### config.mk
export PLATFORM = asap7
export DESIGN_NAME = mmio_bus_ctl_flat
export DESIGN_NICKNAME = d
export VERILOG_FILES = /design/src/rtl/mmio_bus_if.sv /design/src/rtl/mmio_bus_ctl.sv /design/src/flat_wrapper.sv
export SDC_FILE = /design/constraint.sdc
export NUM_CORES = 1
export LEC_CHECK = 0
export BUFFER_PORTS_ARGS = -buffer_cell BUFx2_ASAP7_75t_R
export CORE_MARGIN = 1.2
export CORE_UTILIZATION = 50
export CORNER = WC
export CTS_CLUSTER_DIAMETER = 15
export DETAILED_ROUTE_END_ITERATION = 12
export PLACE_DENSITY = 0.78
export SLEW_MARGIN = 20
export SYNTH_ARGS = -nofsm -noshare
export SYNTH_HDL_FRONTEND = slang
export SYNTH_SLANG_ARGS = --single-unit
### constraint.sdc
# times in ps, capacitances in fF
create_clock -name clk -period 1012 [get_ports clk]
set_input_delay 50.6 -clock clk [delete_from_list [all_inputs] [get_ports clk]]
set_output_delay 50.6 -clock clk [all_outputs]
set_load 5 [all_outputs]
### src/rtl/mmio_bus_if.sv
// Bus bundle between the CPU data-memory stage, the mmio_bus_ctl decoder and its slaves.
// The "slave" modport is the controller's view; "master" is the view of the CPU plus slave models.
interface mmio_bus_if #(
  parameter int NUM_SLV = 2,
  parameter int AW      = 32,
  parameter int DW      = 32
);
  logic                  m_req;
  logic                  m_we;
  logic [AW-1:0]         m_addr;
  logic [DW-1:0]         m_wdata;
  logic                  m_ready;
  logic                  m_rvalid;
  logic [DW-1:0]         m_rdata;
  logic                  m_err;
  logic [NUM_SLV-1:0]    s_req;
  logic                  s_we;
  logic [AW-1:0]         s_addr;
  logic [DW-1:0]         s_wdata;
  logic [NUM_SLV-1:0]    s_ack;
  logic [NUM_SLV*DW-1:0] s_rdata;

  modport master (
    output m_req, m_we, m_addr, m_wdata, s_ack, s_rdata,
    input  m_ready, m_rvalid, m_rdata, m_err, s_req, s_we, s_addr, s_wdata
  );

  modport slave (
    input  m_req, m_we, m_addr, m_wdata, s_ack, s_rdata,
    output m_ready, m_rvalid, m_rdata, m_err, s_req, s_we, s_addr, s_wdata
  );
endinterface

### src/rtl/mmio_bus_ctl.sv
// Memory-mapped bus controller: window decode, one-hot slave request, ack/timeout
// handling, registered response and sticky first-error logging.
//
// state | meaning
// IDLE  | m_ready high, waiting for m_req
// BUSY  | s_req[sel] high, waiting for s_ack[sel] or timeout
// RESP  | m_rvalid pulse with m_rdata/m_err
module mmio_bus_ctl #(
  parameter int                    NUM_SLV  = 2,
  parameter int                    AW       = 32,
  parameter int                    DW       = 32,
  parameter logic [NUM_SLV*AW-1:0] SLV_BASE = {32'h0000_0100, 32'h0000_0000},
  parameter logic [NUM_SLV*AW-1:0] SLV_MASK = {32'hFFFF_FF00, 32'hFFFF_FF00},
  parameter int                    TIMEOUT  = 16
) (
  input  logic          clk,
  input  logic          rst,
  mmio_bus_if.slave     bus,
  output logic          err_sticky,
  output logic [AW-1:0] err_addr,
  input  logic          err_clr
);

  localparam logic [1:0] ST_IDLE = 2'd0;
  localparam logic [1:0] ST_BUSY = 2'd1;
  localparam logic [1:0] ST_RESP = 2'd2;
  localparam int CW = $clog2(TIMEOUT + 1);
  localparam int SW = (NUM_SLV > 1) ? $clog2(NUM_SLV) : 1;

  logic [1:0]    state;
  logic [SW-1:0] sel;
  logic [CW-1:0] cnt;
  logic [AW-1:0] req_addr;

  logic          dec_hit;
  logic [SW-1:0] dec_sel;
  logic [AW-1:0] dec_off;
  logic          sel_ack;
  logic [DW-1:0] sel_rdata;
  logic          timeout;
  logic          accept;
  logic          err_evt;
  logic [AW-1:0] err_evt_addr;

  // Scan from the top so the lowest matching window is the one left standing.
  always_comb begin
    dec_hit = 1'b0;
    dec_sel = '0;
    dec_off = '0;
    for (int i = NUM_SLV - 1; i >= 0; i--) begin
      if ((bus.m_addr & SLV_MASK[i*AW +: AW]) == SLV_BASE[i*AW +: AW]) begin
        dec_hit = 1'b1;
        dec_sel = SW'(i);
        dec_off = bus.m_addr & ~SLV_MASK[i*AW +: AW];
      end
    end
  end

  assign sel_ack   = bus.s_ack[sel];
  assign sel_rdata = bus.s_rdata[sel*DW +: DW];
  assign timeout   = (cnt == CW'(TIMEOUT - 1));
  assign accept    = (state == ST_IDLE) && bus.m_req;

  assign bus.m_ready  = (state == ST_IDLE);
  assign bus.m_rvalid = (state == ST_RESP);

  always_comb begin
    bus.s_req = '0;
    if (state == ST_BUSY) bus.s_req[sel] = 1'b1;
  end

  always_ff @(posedge clk or posedge rst) begin
    if (rst) begin
      state       <= ST_IDLE;
      sel         <= '0;
      cnt         <= '0;
      req_addr    <= '0;
      bus.s_we    <= 1'b0;
      bus.s_addr  <= '0;
      bus.s_wdata <= '0;
      bus.m_err   <= 1'b0;
      bus.m_rdata <= '0;
    end else begin
      case (state)
        ST_IDLE: begin
          if (bus.m_req) begin
            req_addr <= bus.m_addr;
            if (dec_hit) begin
              sel         <= dec_sel;
              bus.s_we    <= bus.m_we;
              bus.s_addr  <= dec_off;
              bus.s_wdata <= bus.m_wdata;
              cnt         <= '0;
              state       <= ST_BUSY;
            end else begin
              bus.m_err   <= 1'b1;
              bus.m_rdata <= '0;
              state       <= ST_RESP;
            end
          end
        end
        ST_BUSY: begin
          // An ack on the last allowed cycle beats the timeout.
          if (sel_ack) begin
            bus.m_err   <= 1'b0;
            bus.m_rdata <= bus.s_we ? '0 : sel_rdata;
            state       <= ST_RESP;
          end else if (timeout) begin
            bus.m_err   <= 1'b1;
            bus.m_rdata <= '0;
            state       <= ST_RESP;
          end else begin
            cnt <= cnt + CW'(1);
          end
        end
        ST_RESP: state <= ST_IDLE;
        default: state <= ST_IDLE;
      endcase
    end
  end

  assign err_evt      = (accept && !dec_hit) ||
                        ((state == ST_BUSY) && !sel_ack && timeout);
  assign err_evt_addr = (state == ST_IDLE) ? bus.m_addr : req_addr;

  // A fresh error on the clearing edge is kept as the new first error.
  always_ff @(posedge clk or posedge rst) begin
    if (rst) begin
      err_sticky <= 1'b0;
      err_addr   <= '0;
    end else if (err_evt) begin
      err_sticky <= 1'b1;
      if (!err_sticky || err_clr) err_addr <= err_evt_addr;
    end else if (err_clr) begin
      err_sticky <= 1'b0;
      err_addr   <= '0;
    end
  end

endmodule

### src/flat_wrapper.sv
// flat-port wrapper written by rule: the top's interface ports become plain ports
module mmio_bus_ctl_flat 
#(
  parameter int                    NUM_SLV  = 2,
  parameter int                    AW       = 32,
  parameter int                    DW       = 32,
  parameter logic [NUM_SLV*AW-1:0] SLV_BASE = {32'h0000_0100, 32'h0000_0000},
  parameter logic [NUM_SLV*AW-1:0] SLV_MASK = {32'hFFFF_FF00, 32'hFFFF_FF00},
  parameter int                    TIMEOUT  = 16
)
  (clk, rst, err_sticky, err_addr, err_clr, bus_m_req, bus_m_we, bus_m_addr, bus_m_wdata, bus_s_ack, bus_s_rdata, bus_m_ready, bus_m_rvalid, bus_m_rdata, bus_m_err, bus_s_req, bus_s_we, bus_s_addr, bus_s_wdata);
  mmio_bus_if #(.NUM_SLV(NUM_SLV), .AW(AW), .DW(DW)) bus_i ();
  input  logic clk;
  input  logic rst;
  output logic err_sticky;
  output logic [AW-1:0] err_addr;
  input  logic err_clr;
  input wire logic [$bits(bus_i.m_req)-1:0] bus_m_req;
  input wire logic [$bits(bus_i.m_we)-1:0] bus_m_we;
  input wire logic [$bits(bus_i.m_addr)-1:0] bus_m_addr;
  input wire logic [$bits(bus_i.m_wdata)-1:0] bus_m_wdata;
  input wire logic [$bits(bus_i.s_ack)-1:0] bus_s_ack;
  input wire logic [$bits(bus_i.s_rdata)-1:0] bus_s_rdata;
  output wire logic [$bits(bus_i.m_ready)-1:0] bus_m_ready;
  output wire logic [$bits(bus_i.m_rvalid)-1:0] bus_m_rvalid;
  output wire logic [$bits(bus_i.m_rdata)-1:0] bus_m_rdata;
  output wire logic [$bits(bus_i.m_err)-1:0] bus_m_err;
  output wire logic [$bits(bus_i.s_req)-1:0] bus_s_req;
  output wire logic [$bits(bus_i.s_we)-1:0] bus_s_we;
  output wire logic [$bits(bus_i.s_addr)-1:0] bus_s_addr;
  output wire logic [$bits(bus_i.s_wdata)-1:0] bus_s_wdata;
  assign bus_i.m_req = bus_m_req;
  assign bus_i.m_we = bus_m_we;
  assign bus_i.m_addr = bus_m_addr;
  assign bus_i.m_wdata = bus_m_wdata;
  assign bus_i.s_ack = bus_s_ack;
  assign bus_i.s_rdata = bus_s_rdata;
  assign bus_m_ready = bus_i.m_ready;
  assign bus_m_rvalid = bus_i.m_rvalid;
  assign bus_m_rdata = bus_i.m_rdata;
  assign bus_m_err = bus_i.m_err;
  assign bus_s_req = bus_i.s_req;
  assign bus_s_we = bus_i.s_we;
  assign bus_s_addr = bus_i.s_addr;
  assign bus_s_wdata = bus_i.s_wdata;
  mmio_bus_ctl #(.NUM_SLV(NUM_SLV), .AW(AW), .DW(DW), .SLV_BASE(SLV_BASE), .SLV_MASK(SLV_MASK), .TIMEOUT(TIMEOUT)) u_core (.clk(clk), .rst(rst), .bus(bus_i), .err_sticky(err_sticky), .err_addr(err_addr), .err_clr(err_clr));
endmodule
; Word level (Yosys, flattened, before mapping)
; Index checks and enable logic that the tools add are counted.
; Widths: inputs -> output; s select.
[op_classes]
add_sub_neg = 1
order_cmp = 2
n_eq_ne = 11
shift = 1
muxes = 37
reduce_logical = 20
[ops]
columns = operator, count
row1 = $mux 32, 10
row2 = $pmux 32 s2, 1
row3 = $shiftx 64x7->32, 1
row4 = $logic_not 32->1, 1
row5 = $eq 24x1->1 const B, 1
row6 = $mux 5, 4
row7 = $mux 1, 12
row8 = $mux 2, 5
row9 = $ne 2x2->1 const B, 5
row10 = $pmux 5 s2, 1
row11 = $mux 8, 1
row12 = $reduce_and 2->1, 3
row13 = $add 5x1->5 const B, 1
row14 = $eq 5x4->1 const B, 1
row15 = $logic_and 1x1->1, 5
row16 = $reduce_and 5->1, 1
row17 = $pmux 2 s2, 1
row18 = $reduce_and 4->1, 1
row19 = $reduce_bool 2->1, 2
row20 = $logic_not 1->1, 3
row21 = $ne 3x1->1 const B, 1
row22 = $reduce_and 3->1, 1
row23 = $eq 2x1->1 const B, 1
row24 = $eq 2x2->1 const B, 1
row25 = other kinds (7), 8
[word_totals]
register_bits = 171
word_cells = 83

; Longest topological paths before layout
; Gate-level depths: netlist of the first run.
[logic_depth]
ltp_word = 8
mapped_depth = 9
mapped_depth_nobuf = 6

; Least setup slack after synthesis of the first run
; No wires, ideal clock.
[synth_path]
kind = register to register
start = reg u_core.cnt[0]
end = reg u_core.err_addr[10]
setup_ps = 39.2
arrival_time_ps = 406.4
required_ps = 972.8
path_slack_ps = 566.4
path_stages_with_launch = 8
n_path_buf = 2
cell_sequence = DFFASRHQNx1 -> OR4x1 -> OA221x2 -> OR2x2 -> AO221x1 -> BUFx6f -> BUFx12f -> OAI22x1
[synth_via]
elab_chain_cells = 5
elab_cells_between_ends = 7
cone_classes = eq/ne: 2 / mux: 1 / reduce/logical: 4
[synth_lines]
columns = item, line_no
row1 = start: declaration, mmio_bus_ctl.sv:32  ; logic [CW-1:0] cnt;
row2 = start signal: assignment, mmio_bus_ctl.sv:113  ; cnt <= cnt + CW'(1);
row3 = $eq 5x4->1 (*), mmio_bus_ctl.sv:61  ; assign timeout = (cnt == CW'(TIMEOUT - 1));
row4 = $logic_and 1x1->1 (*), mmio_bus_ctl.sv:123  ; ((state == ST_BUSY) && !sel_ack && timeout);
row5 = $logic_or 1x1->1 (*), mmio_bus_ctl.sv:122  ; assign err_evt = (accept && !dec_hit) ||
row6 = $ne 2x2->1 (no line) or $reduce_bool 2->1 (tied branches), -
row7 = $reduce_and 2->1 (no line), -
row8 = end signal: assignment, mmio_bus_ctl.sv:133  ; if (!err_sticky || err_clr) err_addr <= err_evt_addr;
row9 = end: declaration, mmio_bus_ctl.sv:20  ; output logic [AW-1:0] err_addr,
; Mark *: on every way between the ends. The rest lies on a longest branch, timed or not.
; A chain may end at the register's enable or synchronous reset.

; Worst setup path in the final report of the first run
[layout_path]
start = reg u_core.state[1]
end = reg u_core.err_addr[2]
[layout_via]
elab_chain_cells = 6
elab_cells_between_ends = 13
cone_classes = eq/ne: 2 / mux: 3 / reduce/logical: 8
[layout_lines]
columns = item, line_no
row1 = start: declaration, mmio_bus_ctl.sv:30  ; logic [1:0] state;
row2 = start signal: assignment, mmio_bus_ctl.sv:74  ; state <= ST_IDLE;
row3 = start signal: assignment, mmio_bus_ctl.sv:94  ; state <= ST_BUSY;
row4 = start signal: assignment, mmio_bus_ctl.sv:98  ; state <= ST_RESP;
row5 = $eq 2x1->1 or $logic_not 2->1 (tied branches), "mmio_bus_ctl.sv:123, mmio_bus_ctl.sv:62, mmio_bus_ctl.sv:124"
row6 = $logic_and 1x1->1 (on tied branches), "mmio_bus_ctl.sv:123, mmio_bus_ctl.sv:62"
row7 = $logic_and 1x1->1 (on tied branches), "mmio_bus_ctl.sv:123, mmio_bus_ctl.sv:122"
row8 = $logic_or 1x1->1, mmio_bus_ctl.sv:122
row9 = $ne 2x2->1 (no line) or $reduce_bool 2->1 (tied branches), -
row10 = $reduce_and 2->1 (no line), -
; Parallel ways exist; a longest one is shown, timed or not. The select of a mux whose other input is x is not followed.

==> flow_summary.yaml, run 1 <==
run_status:
  status: "finished, final reports clean"
synthesis:
  synth_top_area_share_pct: 49.8
  synth_area_leaders: "DFFASRHQNx1, OA21x2, NAND2x1"
  synth_top_area_cell: "DFFASRHQNx1"
  yosys_warnings: 1
  seq_area_frac_synth_pct: 49.8
  synth-seq-cells: 147
  yosysUniqueCellTypes: 30
  synthesis.area_sq_um: 112
  synthCells: 797
  synth.avg_cell_area_sq_um: 0.141
cts:
  cts_resized: 0
  clkTransAtPathRegs_ps: 24
  cts_tree: "built"
  clk_latency_ps: 124
  numClockSinks: 147
  htreeDepth: 4
  cts_made_buffers: 17
  cts_root_buf: "BUFx4"
  postCtsHoldBufs: 163
  cts_max_path_buffers: 2
  cts_setup_buffers: 0
power_and_ir_drop:
  power.switching_uw: 95.7
  swShare_pct: 31.5
  comb_power_share_pct: 22.3
  power_density_mw_per_mm2: 2010
  leakagePower_nw: 1660
  pwr-share-seq_pct: 38.6
  ir_drop_mv: 0.851
  clock_power_share_pct: 39.0
  p_int_uw: 206
sta:
  whs_ps: 4.68
  min_period_ps: 721
  slew_headroom_pct: 26.5
  finalCritPeriodShare_pct: 71.2
  finalHoldViolations: 0
  worstMarginPinSlew_ps: 235
  grt_setup_unrepaired: "false"
  clock.fmax_mhz: 1390
  fin_skew_ps: 7.65
  final_max_slew_viol_count: 0
  setup_ws_ps: 291
  tns_ps: 0
  finalSetupViolCount: 0
placement:
  io_buffer_count: 245
  hpwl_um: 1750
  post-place-ws_ps: 304
  dp.cells: 1220
  gp_congestion: 0.541
route:
  drc: 0
  viasPerCell: 6.29
  num_vias: 8956
  wl_per_cell_um: 1.86
  drtAntennaViolNets: 0
  firstDrtPassIters: 4
  totalWireLength_um: 2650
  drtIter0Drc: 239
worst_hold_path:
  hold_path_class: "primary input to flop"
floorplan:
  start_util_pct: 51.5
  die_w_um: 17.4
  die_area_sq_um: 302
  coreArea_sq_um: 217
  ios: 270
  fp.dieH_um: 17.4
  rows: 54
global_routing:
  grt_max_degree: 89
  grt_use_total_pct: 10.6
  grt_pass1_vias: 8590
  grt_first_pass_wirelength_um: 4200
  grt-ovfl-total: 0
final_layout:
  final_cells: 1424
  multi_input_area_sq_um: 41.7
  layout-drive-gt1-share_pct: 46.7
  fillers: 1060
  antenna_cells: 0
  area.sequential_sq_um: 55.7
  area_delta_synth_final_pct: 34.7
  nets: 1438
setup_path:
  startpoint_type: "flop"
  critPathArrivalTime_ps: 802
  cp-end-kind: "flop"
  cp_data_required_time_ps: 1093
  critPathKind: "flop to flop"
  cp_max_fo: 24
flow_run:
  cap_viol_max_count: 0
==> cell usage after synthesis (all sizes together) <==
library cell,n
OA221,1
TIELO,1
OR2,37
AND4,1
NAND2,79
AOI211,1
INV,119
OR3,3
AO31,1
AO221,1
NOR2,37
DFFASRHQN,147
BUF,108
OA21,77
AOI21,1
AOI22,1
AND3,4
TIEHI,1
AO32,34
OR4,7
AND2,35
OAI22,33
OAI21,2
AO21,66
==> cells by family after synthesis <==
group / count (synthesis) / share of synthesized area (%)
flip-flops: 147 / 49.8
buffers and inverters: 227 / 13.0
AND/OR/NAND/NOR: 203 / 16.0
AO/OA/AOI/OAI: 218 / 21.2
other: 2 / 0.0781
==> final cells by class <==
| type | count | area share, % |
|---|---|---|
| well taps | 108 | 2.09 |
| clock buffers | 21 | 2.49 |
| repair buffers | 426 | 21.8 |
| tie cells | 171 | 4.96 |
| flip-flops and latches | 147 | 36.9 |
| inverters | 119 | 3.50 |
| clock inverters | 11 | 0.648 |
| multi-input cells | 421 | 27.6 |
==> placed cells by master, fill, tap and decap left out, types with 2 or more instances in the layout <==
cell type,n
AND2x2,34
AND3x1,4
AO21x1,66
AO32x1,34
BUFx10,16
BUFx12f,2
BUFx16f,5
BUFx2,417
BUFx3,2
BUFx5,3
DFFASRHQNx1,147
INVx1,116
INVx2,2
INVx3,5
INVx4,4
INVx6,3
NAND2x1,79
NOR2x1,37
OA21x2,77
OAI21x1,2
OAI22x1,33
OR2x2,37
OR3x1,3
OR4x1,7
TIEHIx1,147
TIELOx1,24
==> power groups by stage <==
stage / logic (mW) / clock network, mW / registers (mW)
after floorplan: 0.0457 / 0 / 0.119
after global placement: 0.0570 / 0 / 0.119
after detailed placement: 0.0574 / 0 / 0.119
after CTS: 0.0661 / 0.119 / 0.117
after global routing: 0.0710 / 0.124 / 0.118
final: 0.0678 / 0.118 / 0.117
==> sequential cells by signal (all words and copies together), names as in the netlist <==
name	flops
u_core.bus.s_addr	8
u_core.bus.m_err	1
u_core.bus.m_rdata	32
u_core.req_addr	32
u_core.err_addr	32
u_core.err_sticky	1
u_core.sel	1
u_core.bus.s_we	1
u_core.bus.s_wdata	32
u_core.state	2
u_core.cnt	5
==> per-layer routing <==
metal | global-route usage (%) | share of wire [%] | routed length [um]
M2 | 22.8 | 33 | 876
M3 | 20.4 | 47 | 1240
M4 | 5.72 | 15 | 397
M5 | 3.66 | 5.1 | 136
M6 | 0 | 0 | 0
M7 | 0 | 0 | 0
==> stage by stage <==
step                      cell area (sq um)  utilization [%]  total power, mW
after CTS                               149             68.4            0.303
after floorplan                         119                -            0.165
final                                   151             69.4            0.303
after global placement                  132             60.7            0.176
after global routing                    151             69.4            0.313
after detailed placement                132             60.7            0.177
==> worst max-delay path, stage by stage, from the launching register on <==
cell         delay (ps)
DFFASRHQNx1         135
NAND2x1              51
INVx2                20
NAND2x1             100
AO31x2               91
AOI211x1            112
BUFx3               112
OAI22x1              41
==> final timing paths <==
path                              startpoint                     to  slack, ps  cells after the start
hold reg to reg            u_core.err_sticky      u_core.err_sticky         84                      1
setup / recovery             u_core.state[1]     u_core.err_addr[2]        291                      7
hold / removal                 bus_m_addr[5]     u_core.err_addr[5]          5                      5
setup reg to reg             u_core.state[1]     u_core.err_addr[2]        291                      7
max in group asynchronous                rst    u_core.err_addr[17]        719                      9
min in group asynchronous                rst  u_core.bus.s_wdata[5]         22                      5
Note: power is estimated with default switching activity, not from simulation.
==> inputs of run 2 (changes only) <==
ABC_AREA = 1   (was unset)
PLACE_DENSITY = 0.79   (was 0.78)
clock period = 680 ps   (was 1012 ps; I/O delays follow)
==> flow_summary.yaml, run 2 <==
power_and_ir_drop:
  ir_drop_mv: 1.51
  power.switching_uw: 148
  comb_power_share_pct: 23.5
  power_density_mw_per_mm2: 2810
  clock_power_share_pct: 40.3
  p_int_uw: 311
  leakagePower_nw: 1810
  power_uw: 461
  swShare_pct: 32.2
  pwr-share-seq_pct: 36.2
floorplan:
  die_area_sq_um: 300
  start_util_pct: 51.4
  ios: 270
  rows: 54
  die_w_um: 17.3
  coreArea_sq_um: 217
  fp.dieH_um: 17.3
cts:
  htreeDepth: 4
  cts_tree: "built"
  numClockSinks: 147
  cts_setup_buffers: 0
  cts_made_buffers: 17
  clk_latency_ps: 123
  cts_max_path_buffers: 2
  cts_root_buf: "BUFx4"
  clkTransAtPathRegs_ps: 24
sta:
  setup_ws_ps: 65.2
  worstMarginPinSlew_ps: 236
  finalHoldViolations: 1
  tns_ps: 0
  finalSetupViolCount: 0
  slew_headroom_pct: 26.4
  min_period_ps: 615
  final_max_slew_viol_count: 0
  fin_skew_ps: 7.73
  finalCritPeriodShare_pct: 90.4
  grt_setup_unrepaired: "false"
  whs_ps: -2.70
  clock.fmax_mhz: 1630
synthesis:
  synth_top_area_cell: "DFFASRHQNx1"
  synth.avg_cell_area_sq_um: 0.142
  seq_area_frac_synth_pct: 50.1
  synthTopCellsByCount: "DFFASRHQNx1, NOR2x1, INVx1"
  synth-seq-cells: 147
  synthCells: 785
  yosys_warnings: 1
  synth_top_flop_cell: "DFFASRHQNx1"
  synth_top_area_share_pct: 50.1
  synth_area_leaders: "DFFASRHQNx1, NOR2x1, AO21x1"
  async_flop_share_pct: 100
  yosysUniqueCellTypes: 26
  synthesis.area_sq_um: 111
  yosysMostFrequentCell: "DFFASRHQNx1"
run_status:
  failed_checks: "negative hold slack"
  status: "finished with violations"
setup_path:
  cp_data_required_time_ps: 770
  startpoint_type: "flop"
  critPathKind: "flop to flop"
  cp_max_fo: 75
  cp-end-kind: "flop"
  critPathArrivalTime_ps: 705
route:
  totalWireLength_um: 2850
  drtIter0Drc: 159
  drc: 0
  firstDrtPassIters: 4
  wl_per_cell_um: 1.77
  num_vias: 9651
  viasPerCell: 6.01
  drtAntennaViolNets: 0
global_routing:
  top_usage_layer: "M2"
  grt_use_total_pct: 11.2
  grt_max_degree: 76
  grt_util_m3_pct: 23.5
  grtUsagem2_pct: 24.4
  grt_first_pass_wirelength_um: 4400
  grt_pass1_vias: 9032
  grt-ovfl-total: 0
  grtUsagem4_pct: 2.77
final_layout:
  area_delta_synth_final_pct: 47.3
  final_area_sq_um: 164
  final_cells: 1607
  layout_commonest_cell: "BUFx2"
  nets: 1621
  layout-drive-gt1-share_pct: 45.0
  antenna_cells: 0
  layout_common_cells: "BUFx2, DFFASRHQNx1, TIEHIx1"
worst_hold_path:
  hold_path_class: "primary input to async pin"
placement:
  hpwl_um: 1850
  post-place-ws_ps: 117
  gp_congestion: 0.557
  io_buffer_count: 245
  placed_cell_area_sq_um: 135
  dp.cells: 1251
flow_run:
  cap_viol_max_count: 0
==> run 2: layer usage <==
| layer | routed length, um | up-vias |
|---|---|---|
| M3 | 1470 | 692 |
| M2 | 960 | 5125 |
| M1 | - | 3668 |
| M6 | 0 | 0 |
| M5 | 148 | 0 |
| M4 | 268 | 166 |
| M7 | 0 | - |
==> run 2: repair_timing <==
action / in CTS / in global routing
hold buffers: 258 / 64
gates resized for setup: 0 / 0
endpoints found under the hold margin: 211 / 119
==> run 2: area by class of cell <==
type	instances	area (sq um)
clock inverter	10	0.875
clock buffer	22	4.20
tap	108	3.15
timing repair buffer	581	42.7
fill	1050	52.7
sequential	147	55.7
inverter	124	5.63
tie	171	7.48
multi-input combinational	444	44.0
==> run 2: metrics by stage <==
step | utilization, % | hold WS [ps]
2_1_floorplan | - | 26.5
3_3_place_gp | 62.3 | 60.7
3_5_place_dp | 62.3 | 60.9
4_1_cts | 73.3 | -55.7
5_1_grt | 75.6 | 0.0362
6_report | 75.6 | -2.70
==> run 2: cell families (layout without fill, tap and decap cells) <==
kind of cell | count (synthesis) | in the layout | synth area share, %
AND/OR/NAND/NOR | 227 | 227 | 18.7
AO/OA/AOI/OAI | 217 | 217 | 20.9
buffers and inverters | 192 | 737 | 10.2
flip-flops | 147 | 147 | 50.1
other | 2 | 171 | 0.0787
==> run 2: final timing paths <==
check | from | slack [ps] | to | cells after the start
max | u_core.state[1] | 65 | u_core.bus.s_wdata[12] | 7
min | rst | -3 | u_core.bus.m_rdata[3] | 4
max reg2reg | u_core.state[1] | 65 | u_core.bus.s_wdata[12] | 7
min reg2reg | u_core.err_addr[19] | 81 | u_core.err_addr[19] | 1
max in group asynchronous | rst | 447 | u_core.err_addr[16] | 5
min in group clk | bus_s_ack[0] | 4 | u_core.state[0] | 6
==> run 2: power groups by stage <==
stage                     logic, mW  registers [mW]  clock network (mW)
after floorplan              0.0645           0.169                   0
after global placement       0.0832           0.170                   0
after detailed placement     0.0840           0.170                   0
after CTS                     0.100           0.167               0.188
after global routing          0.113           0.167               0.194
final                         0.108           0.167               0.186
==> run 2: worst max-delay path, cell delays in order (launching register included) <==
cell and delay (ps):
DFFASRHQNx1 129, AND3x4 91, INVx1 92, NOR2x1 42
BUFx5 91, NOR2x1 35, AO21x1 32, BUFx2 27
==> inputs of run 3 (changes only) <==
HOLD_SLACK_MARGIN = 10.0   (was unset)
==> flow_summary.yaml, run 3 (synthesis results as in run 2) <==
cts:
  cts_made_buffers: 17
  cts_max_path_buffers: 2
  cts_root_buf: "BUFx4"
  clk_latency_ps: 123
  cts_resized: 0
  htreeDepth: 4
  postCtsHoldBufs: 258
  clkTransAtPathRegs_ps: 23
  numClockSinks: 147
  cts_setup_buffers: 0
  cts_tree: "built"
final_layout:
  antenna_cells: 0
  nets: 1654
  layout-drive-gt1-share_pct: 46.1
  layout_common_cells: "BUFx2, DFFASRHQNx1, TIEHIx1"
  fillers: 1009
  final_cells: 1640
  layout_commonest_cell: "BUFx2"
  area_delta_synth_final_pct: 49.5
sta:
  final_max_slew_viol_count: 0
  finalCritPeriodShare_pct: 90.6
  finalHoldViolations: 0
  fin_skew_ps: 7.69
  grt_setup_unrepaired: "false"
  whs_ps: 12.2
  min_period_ps: 616
  slew_headroom_pct: 26.3
  setup_ws_ps: 63.8
  worstMarginPinSlew_ps: 236
  finalSetupViolCount: 0
  clock.fmax_mhz: 1620
  tns_ps: 0
flow_run:
  cap_viol_max_count: 0
route:
  drc: 0
  m4_length_um: 290
  num_vias: 9797
  viasPerCell: 5.97
  totalWireLength_um: 2950
  wl_m2_um: 955
  wl_per_cell_um: 1.80
  firstDrtPassIters: 4
  drtIter0Drc: 186
  wl_m3_um: 1550
  drtAntennaViolNets: 0
placement:
  hpwl_um: 1850
  dp.cells: 1251
  io_buffer_count: 245
  post-place-ws_ps: 117
  gp_congestion: 0.557
power_and_ir_drop:
  power_density_mw_per_mm2: 2800
  ir_drop_mv: 1.51
  leakagePower_nw: 1840
floorplan:
  rows: 54
  coreArea_sq_um: 217
  ios: 270
  fp.dieH_um: 17.3
  start_util_pct: 51.4
  die_w_um: 17.3
  die_area_sq_um: 300
setup_path:
  critPathArrivalTime_ps: 706
  cp_max_fo: 75
  startpoint_type: "flop"
  cp_data_required_time_ps: 770
  critPathKind: "flop to flop"
  ff2ff_path_depth: 7
  cp-end-kind: "flop"
worst_hold_path:
  holdPathStages: 6
  hold_path_class: "primary input to flop"
global_routing:
  grt_pass1_vias: 9029
  grt_use_total_pct: 11.2
  grt_max_degree: 76
  grt_first_pass_wirelength_um: 4400
  grt-ovfl-total: 0
run_status:
  status: "finished, final reports clean"
## run 3: worst paths after layout
path / startpoint / to / slack (ps)
hold / removal: bus_s_rdata[27] / u_core.bus.m_rdata[27] / 12
hold reg to reg: u_core.err_addr[19] / u_core.err_addr[19] / 81
max in group asynchronous: rst / u_core.err_addr[16] / 456
min in group asynchronous: rst / u_core.bus.m_rdata[5] / 28
setup reg to reg: u_core.state[1] / u_core.bus.s_wdata[12] / 64
setup / recovery: u_core.state[1] / u_core.bus.s_wdata[12] / 64
## run 3: stage by stage
step	total power, mW	cell area (sq um)	utilization (%)
finish	0.465	166	76.8
global placement	0.253	135	62.3
detailed placement	0.254	135	62.3
CTS	0.455	159	73.3
floorplan	0.234	119	-
global route	0.479	166	76.8
## run 3: power breakdown
group	leakage [nW]	internal, mW	total, mW	switching [mW]
sequential	338	0.157	0.167	0.00941
combinational	1410	0.0510	0.112	0.0595
clock	99.7	0.105	0.186	0.0806
## run 3: layout make-up
| class | count | area [sq um] | area share, % |
|---|---|---|---|
| repair buffers | 614 | 45.1 | 27.2 |
| tie cells | 171 | 7.48 | 4.50 |
| multi-input cells | 444 | 44.0 | 26.5 |
| flip-flops and latches | 147 | 55.7 | 33.5 |
| inverters | 124 | 5.63 | 3.39 |
| well taps | 108 | 3.15 | 1.89 |
| clock inverters | 10 | 0.875 | 0.526 |
| clock buffers | 22 | 4.20 | 2.53 |
## run 3: per-layer routing
| layer | track usage, % | share of wire (%) |
|---|---|---|
| M6 | 0 | 0 |
| M3 | 23.5 | 53 |
| M7 | 0 | 0 |
| M2 | 24.4 | 32 |
| M5 | 4.21 | 5.1 |
| M4 | 2.77 | 9.8 |
## run 3: worst max-delay path, cell delays in order, from the launching register on
cell and delay, ps:
DFFASRHQNx1 128, AND3x4 93, INVx1 93, NOR2x1 42
BUFx5 91, NOR2x1 35, AO21x1 32, BUFx2 27
